--- src/rtl/mcpu_pkg.sv ---
// Purpose: shared encodings for the multi-cycle CPU: FSM states, opcodes, functs, ALU control.
// Latency: n/a (types and constants only).
// Backpressure: n/a.
package mcpu_pkg;

  typedef enum logic [2:0] {
    FETCH  = 3'd0,
    DECODE = 3'd1,
    EXEC   = 3'd2,
    MEM    = 3'd3,
    WB     = 3'd4
  } state_t;

  localparam logic [5:0] OP_RTYPE = 6'h00;
  localparam logic [5:0] OP_J     = 6'h02;
  localparam logic [5:0] OP_BEQ   = 6'h04;
  localparam logic [5:0] OP_BNE   = 6'h05;
  localparam logic [5:0] OP_ADDI  = 6'h08;
  localparam logic [5:0] OP_LW    = 6'h23;
  localparam logic [5:0] OP_SW    = 6'h2B;

  localparam logic [5:0] FN_ADD = 6'h20;
  localparam logic [5:0] FN_SUB = 6'h22;
  localparam logic [5:0] FN_AND = 6'h24;
  localparam logic [5:0] FN_OR  = 6'h25;
  localparam logic [5:0] FN_SLT = 6'h2A;

  typedef enum logic [2:0] {
    ALU_ADD = 3'd0,
    ALU_SUB = 3'd1,
    ALU_AND = 3'd2,
    ALU_OR  = 3'd3,
    ALU_SLT = 3'd4
  } alu_ctrl_t;

  function automatic logic [31:0] sext16(input logic [15:0] imm);
    return {{16{imm[15]}}, imm};
  endfunction

endpackage

--- src/rtl/mcpu_if.sv ---
// Purpose: instruction + data memory request bundle between the CPU (master) and memories (slave).
// Latency: n/a (wires only).
// Backpressure: each request is held by the master until the matching *_ready is seen high.
interface mcpu_if #(
  parameter int ADDR_W = 32
);
  logic              imem_req;
  logic [ADDR_W-1:0] imem_addr;
  logic [31:0]       imem_rdata;
  logic              imem_ready;
  logic              dmem_req;
  logic              dmem_we;
  logic [ADDR_W-1:0] dmem_addr;
  logic [31:0]       dmem_wdata;
  logic [31:0]       dmem_rdata;
  logic              dmem_ready;

  modport master (
    output imem_req, imem_addr, dmem_req, dmem_we, dmem_addr, dmem_wdata,
    input  imem_rdata, imem_ready, dmem_rdata, dmem_ready
  );

  modport slave (
    input  imem_req, imem_addr, dmem_req, dmem_we, dmem_addr, dmem_wdata,
    output imem_rdata, imem_ready, dmem_rdata, dmem_ready
  );
endinterface

--- src/rtl/mcpu_alu.sv ---
// Purpose: 32-bit combinational ALU (add/sub wrap modulo 2^32, and, or, signed set-less-than).
// Latency: 0 cycles (combinational).
// Backpressure: none.
// Ports: a, b operands; ctrl operation select; y result.
module mcpu_alu
  import mcpu_pkg::*;
(
  input  logic [31:0] a,
  input  logic [31:0] b,
  input  alu_ctrl_t   ctrl,
  output logic [31:0] y
);
  always_comb begin
    y = '0;
    case (ctrl)
      ALU_ADD: y = a + b;
      ALU_SUB: y = a - b;
      ALU_AND: y = a & b;
      ALU_OR:  y = a | b;
      ALU_SLT: y = {31'b0, ($signed(a) < $signed(b))};
      default: y = '0;
    endcase
  end
endmodule

--- src/rtl/regfile.sv ---
// Purpose: 32x32 register file, two async read ports, one sync write port; register 0 is hardwired to 0.
// Latency: reads 0 cycles, write visible after the clock edge.
// Backpressure: none. Contents are intentionally not reset.
// Ports: clk; we/waddr/wdata write port; raddr_a/rdata_a and raddr_b/rdata_b read ports.
module regfile (
  input  logic        clk,
  input  logic        we,
  input  logic [4:0]  waddr,
  input  logic [31:0] wdata,
  input  logic [4:0]  raddr_a,
  input  logic [4:0]  raddr_b,
  output logic [31:0] rdata_a,
  output logic [31:0] rdata_b
);
  logic [31:0] regs [32];

  always_ff @(posedge clk) begin
    if (we && (waddr != 5'd0)) regs[waddr] <= wdata;
  end

  assign rdata_a = (raddr_a == 5'd0) ? 32'h0 : regs[raddr_a];
  assign rdata_b = (raddr_b == 5'd0) ? 32'h0 : regs[raddr_b];
endmodule

--- src/rtl/mcpu_core.sv ---
// Purpose: multi-cycle MIPS-subset CPU (FETCH/DECODE/EXEC/MEM/WB); optional BNE via `ifdef MCPU_BNE_EN.
// Latency: zero-wait memory: BEQ/J 3 cycles, R-type/ADDI/SW 4, LW 5; each memory wait adds a cycle.
// Backpressure: FETCH and MEM stall, holding address/data, until imem_ready / dmem_ready.
// Ports: clk, reset (sync, active-high); bus (mcpu_if.master: imem_* fetch, dmem_* data); state_o debug state.
module mcpu_core
  import mcpu_pkg::*;
#(
  parameter int              ADDR_W   = 32,
  parameter logic [ADDR_W-1:0] RESET_PC = '0
) (
  input  logic       clk,
  input  logic       reset,
  mcpu_if.master     bus,
  output logic [2:0] state_o
);
  state_t            state, next_state;
  logic [ADDR_W-1:0] pc;
  logic [31:0]       ir, a_reg, b_reg, alu_out, mdr;

  logic [5:0]  op, funct;
  logic [4:0]  rs, rt, rd;
  logic [31:0] imm_sext;
  logic [25:0] target;
  assign op       = ir[31:26];
  assign rs       = ir[25:21];
  assign rt       = ir[20:16];
  assign rd       = ir[15:11];
  assign funct    = ir[5:0];
  assign target   = ir[25:0];
  assign imm_sext = sext16(ir[15:0]);

  logic is_rtype, is_alu_op, is_mem_op, is_j, take_br;
  always_comb begin
    is_rtype  = (op == OP_RTYPE) &&
                (funct inside {FN_ADD, FN_SUB, FN_AND, FN_OR, FN_SLT});
    is_alu_op = is_rtype || (op == OP_ADDI);
    is_mem_op = (op == OP_LW) || (op == OP_SW);
    is_j      = (op == OP_J);
`ifdef MCPU_BNE_EN
    take_br   = ((op == OP_BEQ) && (a_reg == b_reg)) ||
                ((op == OP_BNE) && (a_reg != b_reg));
`else
    take_br   = (op == OP_BEQ) && (a_reg == b_reg);
`endif
  end

  // ALU: R-type uses B and funct; ADDI/LW/SW add the sign-extended immediate.
  alu_ctrl_t   alu_ctrl;
  logic [31:0] alu_b, alu_y;
  always_comb begin
    alu_ctrl = ALU_ADD;
    if (op == OP_RTYPE) begin
      case (funct)
        FN_SUB:  alu_ctrl = ALU_SUB;
        FN_AND:  alu_ctrl = ALU_AND;
        FN_OR:   alu_ctrl = ALU_OR;
        FN_SLT:  alu_ctrl = ALU_SLT;
        default: alu_ctrl = ALU_ADD;
      endcase
    end
  end
  assign alu_b = (op == OP_RTYPE) ? b_reg : imm_sext;

  mcpu_alu u_alu (.a(a_reg), .b(alu_b), .ctrl(alu_ctrl), .y(alu_y));

  // Write is gated by reset so a reset edge landing in WB commits nothing.
  logic        rf_we;
  logic [4:0]  rf_waddr;
  logic [31:0] rf_wdata, rf_rdata_a, rf_rdata_b;
  assign rf_we    = (state == WB) && !reset;
  assign rf_waddr = (op == OP_RTYPE) ? rd : rt;
  assign rf_wdata = (op == OP_LW) ? mdr : alu_out;

  regfile u_rf (
    .clk(clk), .we(rf_we), .waddr(rf_waddr), .wdata(rf_wdata),
    .raddr_a(rs), .raddr_b(rt), .rdata_a(rf_rdata_a), .rdata_b(rf_rdata_b)
  );

  always_ff @(posedge clk) begin
    if (reset) state <= FETCH;
    else       state <= next_state;
  end

  always_comb begin
    next_state   = state;
    bus.imem_req = 1'b0;
    bus.dmem_req = 1'b0;
    case (state)
      FETCH: begin
        bus.imem_req = 1'b1;
        if (bus.imem_ready) next_state = DECODE;
      end
      DECODE: next_state = EXEC;
      EXEC: begin
        if (is_alu_op)      next_state = WB;
        else if (is_mem_op) next_state = MEM;
        else                next_state = FETCH;  // branches, jump, NOPs
      end
      MEM: begin
        bus.dmem_req = 1'b1;
        if (bus.dmem_ready) next_state = (op == OP_SW) ? FETCH : WB;
      end
      WB:      next_state = FETCH;
      default: next_state = FETCH;
    endcase
    if (reset) begin
      bus.imem_req = 1'b0;
      bus.dmem_req = 1'b0;
    end
  end

  always_ff @(posedge clk) begin
    if (reset) begin
      pc      <= RESET_PC;
      ir      <= '0;
      a_reg   <= '0;
      b_reg   <= '0;
      alu_out <= '0;
      mdr     <= '0;
    end else begin
      case (state)
        FETCH: if (bus.imem_ready) begin
          ir <= bus.imem_rdata;
          pc <= pc + ADDR_W'(4);
        end
        DECODE: begin
          a_reg <= rf_rdata_a;
          b_reg <= rf_rdata_b;
        end
        EXEC: begin
          if (is_alu_op || is_mem_op) alu_out <= alu_y;
          // pc already points past the branch, so the offset is relative to PC+4.
          if (take_br) pc <= pc + ADDR_W'(imm_sext << 2);
          if (is_j)    pc <= {pc[ADDR_W-1:28], target, 2'b00};
        end
        MEM: if (bus.dmem_ready && (op == OP_LW)) mdr <= bus.dmem_rdata;
        default: ;
      endcase
    end
  end

  assign bus.imem_addr  = pc;
  assign bus.dmem_addr  = ADDR_W'(alu_out);
  assign bus.dmem_wdata = b_reg;
  assign bus.dmem_we    = (op == OP_SW);
  assign state_o        = state;
endmodule

--- src/flat_wrapper.sv ---
// flat-port wrapper written by rule: the top's interface ports become plain ports
module mcpu_core_flat import mcpu_pkg::*;
#(
  parameter int              ADDR_W   = 32,
  parameter logic [ADDR_W-1:0] RESET_PC = '0
)
  (clk, reset, state_o, bus_imem_req, bus_imem_addr, bus_dmem_req, bus_dmem_we, bus_dmem_addr, bus_dmem_wdata, bus_imem_rdata, bus_imem_ready, bus_dmem_rdata, bus_dmem_ready);
  mcpu_if #(.ADDR_W(ADDR_W)) bus_i ();
  input  logic clk;
  input  logic reset;
  output logic [2:0] state_o;
  output wire logic [$bits(bus_i.imem_req)-1:0] bus_imem_req;
  output wire logic [$bits(bus_i.imem_addr)-1:0] bus_imem_addr;
  output wire logic [$bits(bus_i.dmem_req)-1:0] bus_dmem_req;
  output wire logic [$bits(bus_i.dmem_we)-1:0] bus_dmem_we;
  output wire logic [$bits(bus_i.dmem_addr)-1:0] bus_dmem_addr;
  output wire logic [$bits(bus_i.dmem_wdata)-1:0] bus_dmem_wdata;
  input wire logic [$bits(bus_i.imem_rdata)-1:0] bus_imem_rdata;
  input wire logic [$bits(bus_i.imem_ready)-1:0] bus_imem_ready;
  input wire logic [$bits(bus_i.dmem_rdata)-1:0] bus_dmem_rdata;
  input wire logic [$bits(bus_i.dmem_ready)-1:0] bus_dmem_ready;
  assign bus_imem_req = bus_i.imem_req;
  assign bus_imem_addr = bus_i.imem_addr;
  assign bus_dmem_req = bus_i.dmem_req;
  assign bus_dmem_we = bus_i.dmem_we;
  assign bus_dmem_addr = bus_i.dmem_addr;
  assign bus_dmem_wdata = bus_i.dmem_wdata;
  assign bus_i.imem_rdata = bus_imem_rdata;
  assign bus_i.imem_ready = bus_imem_ready;
  assign bus_i.dmem_rdata = bus_dmem_rdata;
  assign bus_i.dmem_ready = bus_dmem_ready;
  mcpu_core #(.ADDR_W(ADDR_W), .RESET_PC(RESET_PC)) u_core (.clk(clk), .reset(reset), .bus(bus_i), .state_o(state_o));
endmodule
--- config.mk ---
export PLATFORM = asap7
export DESIGN_NAME = mcpu_core_flat
export DESIGN_NICKNAME = d
export VERILOG_FILES = /design/src/rtl/mcpu_pkg.sv /design/src/rtl/mcpu_if.sv /design/src/rtl/mcpu_alu.sv /design/src/rtl/regfile.sv /design/src/rtl/mcpu_core.sv /design/src/flat_wrapper.sv
export SDC_FILE = /design/constraint.sdc
export NUM_CORES = 2
export LEC_CHECK = 0
export ABC_AREA = 1
export BUFFER_PORTS_ARGS = -buffer_cell BUFx4_ASAP7_75t_R
export CAP_MARGIN = 20
export CORE_ASPECT_RATIO = 1.4
export CORE_MARGIN = 1.5
export CORE_UTILIZATION = 41
export CORNER = TC
export DETAILED_ROUTE_END_ITERATION = 10
export PLACE_DENSITY = 0.59
export SLEW_MARGIN = 30
export SYNTH_ARGS = -nofsm -noshare
export SYNTH_HDL_FRONTEND = slang
export SYNTH_SLANG_ARGS = --single-unit
--- constraint.sdc ---
# times in ps, capacitances in fF
create_clock -name clk -period 1585 [get_ports clk]
set_input_delay 79.25 -clock clk [delete_from_list [all_inputs] [get_ports clk]]
set_output_delay 79.25 -clock clk [all_outputs]
set_load 2 [all_outputs]
# Yosys cells after proc, flatten, opt, wreduce, memory -nomap -nowiden
# Memory sizes are Yosys's and may differ from the RTL's. A register that Yosys moved wholly into a read port is not among the register bits.
# Index checks and enable logic that the tools add are counted.
dict set report classes {
  addsub 4
  n_lt_le_gt_ge 1
  eq_ne 24
  mux 28
  bitwise_logic 2
  n_reduce_logical 23
}
# operator count
set op_table {}
lappend op_table {{$mux W32} 7}
lappend op_table {{$pmux W32 S5} 1}
lappend op_table {{$add A32 B32 Y32} 2}
lappend op_table {{$pmux W32 S2} 1}
lappend op_table {{$eq A6 B6 Y1 const B} 7}
lappend op_table {{$add A32 B3 Y32 const B} 1}
lappend op_table {{$and A32 B32 Y32} 1}
lappend op_table {{$eq A32 B32 Y1} 1}
lappend op_table {{$lt A32 B32 Y1} 1}
lappend op_table {{$or A32 B32 Y32} 1}
lappend op_table {{$sub A32 B32 Y32} 1}
lappend op_table {{$mux W5} 5}
lappend op_table {{$pmux W3 S4} 2}
lappend op_table {{$mux W3} 5}
lappend op_table {{$eq A3 B2 Y1 const B} 4}
lappend op_table {{$logic_not A5 Y1} 2}
lappend op_table {{$reduce_bool A5 Y1} 2}
lappend op_table {{$reduce_and A2 Y1} 4}
lappend op_table {{$eq A3 B1 Y1 const B} 2}
lappend op_table {{$eq A3 B3 Y1 const B} 2}
lappend op_table {{$eq A6 B2 Y1 const B} 1}
lappend op_table {{$eq A6 B3 Y1 const B} 1}
lappend op_table {{$eq A6 B4 Y1 const B} 1}
lappend op_table {{$logic_not A3 Y1} 2}
lappend op_table {{other kinds (12)} 25}
dict set report word_totals {
  ff_bits 195
  mem_bits_rw 1024
  input_bits 68
  output_inout_bits 102
  elab_cells 91
  mem_count 1
}
# name words width rd rd_clocked_by_memory_dff wr line
set mem_list {}
lappend mem_list {u_core.u_rf.regs 32 32 2 2 1 regfile.sv:15} ;# logic [31:0] regs [32];

# Depth between registers and ports, before layout
dict set report depth {
  ltp_word 6
  depth_mapped 20
  ltp_nobuf 19
}

# Cells and area by module
# A second synthesis with hierarchy kept.
dict set report hier_totals {
  hier_cells 10831
  hier_area_um2 1238.702
}
# mod instances cells_per_inst area_each_um2
set modules_own_cells {}
lappend modules_own_cells {regfile 1 8087 936.153}
lappend modules_own_cells {mcpu_core 1 1716 200.490}
lappend modules_own_cells {mcpu_alu 1 1028 102.060}

# Least setup slack after synthesis
# OpenSTA, ideal clock, no wires.
dict set report synth_path {
  kind {flip-flop to flip-flop}
  start {register u_core.ir[26]}
  end {register u_core.alu_out[31] (netlist: u_core.bus.dmem_addr[31])}
  setup_time_ps 20.6
  arrival_time_ps 528.1
  slack_ps 1036.3
  path_stages_with_launch 19
  n_path_buf 1
  period_less_slack_ps 548.7
  path_cell_list {DFFHQNx1 > NAND2x2 > NOR2x2 > NAND2x2 > NAND2x2 > BUFx6f > NAND3x1 > NAND2x1 > NAND2x1 > INVx1 > NAND2x1 > INVx1 > AO21x1 > AOI21x1 > OAI21x1 > FAx1 > OR3x1 > AND4x1 > AOI21x1}
}
dict set report synth_via {
  elab_chain_cells 5
  elab_cells_between_ends 21
  classes_between {add/sub (2); eq/ne (7); mux (3); bitwise (2); reduce/logical (7)}
}
# item line
set synth_lines {}
lappend synth_lines {{from (decl)} mcpu_core.sv:18} ;# logic [31:0] ir, a_reg, b_reg, alu_out, mdr;
lappend synth_lines {{from (signal assigned)} mcpu_core.sv:123} ;# ir <= bus.imem_rdata;
lappend synth_lines {{parallel branches: the longest is 5 deep, another holds $sub A32 B32 Y32} -}
lappend synth_lines {{to (signal assigned)} mcpu_core.sv:131} ;# if (is_alu_op || is_mem_op) alu_out <= alu_y;
lappend synth_lines {{to (decl)} mcpu_core.sv:18}
# Parallel ways; which one is timed is not known.
# A chain may end at the register's enable or synchronous reset.

# Worst setup path in the final report
# Same ends and word-level chain as after synthesis.

==> impl_metrics.env <==
export IMPL_status="completed"
export IMPL_port_buffers=167
export IMPL_yosys_area_share_simple_pct=26.9
export IMPL_placed_cells_incl_taps=9551
export IMPL_drt_first_iter_violations=1963
export IMPL_min_path_type="input pin to flip-flop"
export IMPL_finalClockSkew_ps=13.2
export IMPL_ys_ff_latch=1195
export IMPL_initial_core_util_pct=41.2
export IMPL_powerDensity_nw_per_um2=2600
export IMPL_totalWireLength_mm=33.7
export IMPL_wl_per_cell_um=3.45
export IMPL_critPathKind="flip-flop to flip-flop"
export IMPL_grt_first_pass_wirelength_mm=47.2
export IMPL_io_pins=170
export IMPL_drive_gt1_share_pct=22.3
export IMPL_maxSlewViolCount=0
export IMPL_finalSetupViolations=0
export IMPL_drtAntennaViolNets=0
export IMPL_route_vias_total=84900
export IMPL_cts_reportedPaths_clkPinSlew_ps=18
export IMPL_multi_input_area_um2=655
export IMPL_worstPathRequired_ps=1669
export IMPL_drt_vias_per_instance=8.68
export IMPL_gp_congestion=0.650
export IMPL_worst_slew_pin_transition_ps=234
export IMPL_synth_comb_area_leader="compound AO/OA/AOI/OAI gates"
export IMPL_finalSetupTns_ps=0
export IMPL_mostFrequentLayoutCell="AO21x1"
export IMPL_synth_warnings=2
export IMPL_fp_dieH_um=64.3
export IMPL_post_dp_hpwl_mm=20.7
export IMPL_syn_cell_area_um2=1100
export IMPL_ys_flop_type="DFFHQNx1"
export IMPL_synth_fa_ha_area_share_pct=0.146
export IMPL_syn_avg_cell_area_um2=0.115
export IMPL_clock_fmax_ghz=1.27
export IMPL_power_leakage_uw=1.12
export IMPL_crit_chain="NAND2x2, NOR2x2, NAND2x2, BUFx3, NAND2x1, AOI21x1, NOR2x1, INVx1, AOI21x1, INVx1, AOI21x1, NOR2x1, NOR2x1, OAI21x1, AOI21x1, OAI21x1, FAx1, OR3x1, AND4x1, AOI21x1"
export IMPL_rows=226
export IMPL_regArea_um2=349
export IMPL_grt_setup_unrepaired="false"
export IMPL_grt_pass1_vias=73500
export IMPL_postSynthCellCount=9522
export IMPL_synth_compound_area_share_pct=31.2
export IMPL_core_area_um2=2670
export IMPL_ys_async_sr_fraction_pct=0
export IMPL_drc_errors=0
export IMPL_worst_setup_path_start_kind="flip-flop"
export IMPL_antenna_cells=0
export IMPL_cp_end_kind="flip-flop"
export IMPL_yosysUniqueCellTypes=40
export IMPL_critical_path_max_stage_delay_ps=82
export IMPL_grt_usage_pct=12.9
export IMPL_layout_common_cells="AO21x1 (1627), NOR2x1 (1317), DFFHQNx1 (1185)"
export IMPL_ir_drop_mv=1.20
export IMPL_die_area_um2=3010
export IMPL_cp_max_fo=33
export IMPL_relSlewSlack_pct=26.9
export IMPL_clock_sinks=1195
export IMPL_drv_cap=0
export IMPL_htreeDepth=3
export IMPL_post_cts_setup_buffers=0
export IMPL_cpMostUsedCell="AOI21x1"
export IMPL_cts_buffers=66
export IMPL_dr_pass1_iters=5
export IMPL_cts_tree="built"
export IMPL_crit_buf_inv=3
export IMPL_crit_slowest_cell="BUFx3"
export IMPL_gr_total_overflow=0
export IMPL_ctsHoldBuffers=66
export IMPL_largest_register="u_core.u_rf.regs"
export IMPL_final_hold_viol_count=0
export IMPL_syn2layout_area_growth_pct=3.67
export IMPL_fin_nets=9238
export IMPL_cts_path_max_buffers=3
export IMPL_synthXorXnorAreaFrac_pct=1.36
export IMPL_largest_register_ffs=992
export IMPL_yosysSeqAreaShare_pct=31.7
export IMPL_cts_repair_resized=0
export IMPL_critical_path_top_delay_family="simple AND/OR/NAND/NOR gates"
export IMPL_grt_max_degree=123
export IMPL_die_width_um=46.8
export IMPL_finalCriticalPeriod_ps=788
export IMPL_n_fill_cell=13100
export IMPL_period_share_pct=49.7
export IMPL_instances_no_fill=9780
export IMPL_insertion_delay_ps=105
export IMPL_cp_arrival_ps=872
export IMPL_clock_root_buffer="BUFx16f"
[layer usage]
metal / GRT usage, % / vias up / wire length, µm
M2: 27.9 / 47400 / 11900
M3: 29.1 / 5593 / 17600
M4: 2.42 / 482 / 3290
M5: 2.50 / 8 / 938
M6: 0.00204 / 4 / 7
M1: - / 31300 / -
M7: 0.0458 / - / 14
[tightest hold or removal path, stage by stage]
cell	delay (ps)
BUFx2	15
BUFx4	24
OA211x2	30
[layout make-up]
| cell class | count | share of cell area, % |
|---|---|---|
| Inverter | 736 | 2.86 |
| Multi-Input combinational cell | 6771 | 57.5 |
| Clock inverter | 17 | 0.169 |
| Sequential cell | 1195 | 30.6 |
| Timing Repair Buffer | 394 | 4.46 |
| Tap cell | 566 | 1.45 |
| Clock buffer | 99 | 3.01 |
| Tie cell | 2 | 0.00767 |
[kinds of logic after synthesis]
logic type / after synthesis
AO/OA/AOI/OAI: 3368
AND/OR/NAND/NOR: 3300
buffers and inverters: 1555
flip-flops: 1195
XOR/XNOR: 93
adder cells (fa/ha/maj): 10
other: 1
[stage by stage]
| stage | worst slack [ps] | power, µW | utilization, % | hold slack [ps] | area, µm² |
|---|---|---|---|---|---|
| 2_1_floorplan | 1036 | 1970 | - | 58.8 | 1100 |
| 3_3_place_gp | 829 | 2120 | 40.5 | 64.0 | 1080 |
| 3_5_place_dp | 821 | 2130 | 40.6 | 64.0 | 1080 |
| 4_1_cts | 811 | 2930 | 42.2 | 3.18 | 1120 |
| 5_1_grt | 773 | 3030 | 42.7 | 18.1 | 1140 |
| 6_report | 797 | 2960 | 42.7 | 30.2 | 1140 |
[final timing paths]
check	start	to	slack [ps]	cells after the start
hold reg to reg	u_core.bus.imem_addr[5]$_SDFFE_PP0P_	u_core.bus.imem_addr[5]$_SDFFE_PP0P_	64	1
hold / removal	bus_dmem_rdata[18]	u_core.mdr[18]$_SDFFE_PP0P_	30	3
setup reg to reg	u_core.ir[26]$_SDFFE_PP0P_	u_core.bus.dmem_addr[31]$_SDFFE_PP0P_	797	20
setup / recovery	u_core.ir[26]$_SDFFE_PP0P_	u_core.bus.dmem_addr[31]$_SDFFE_PP0P_	797	20
[power breakdown]
group / switching, µW / internal (µW) / leakage [µW]
registers: 70.2 / 975 / 0.256
clock network: 337 / 488 / 0.0570
logic: 616 / 475 / 0.803
[cell usage after synthesis, types with 36 or more instances]
cell      number  share of area (%)
AND2x2       226                1.8
AND3x1       208                1.7
AO21x1      1627                 13
AO32x1        94                1.0
AOI21x1      224                2.4
BUFx2        715                4.7
BUFx3         49               0.39
BUFx6f        37               0.49
DFFHQNx1    1195                 32
INVx1        734                2.9
NAND2x1     1108                8.8
NAND3x1       38               0.55
NOR2x1      1317                 10
NOR2x2        36               0.48
OA211x2      653                6.9
OA21x2       461                4.3
OAI21x1      194                2.1
OAI22x1       39               0.52
OR3x1        301                2.4
XNOR2x2       36               0.53
XOR2x2        57               0.83
Power figures use the tool's default switching activity.
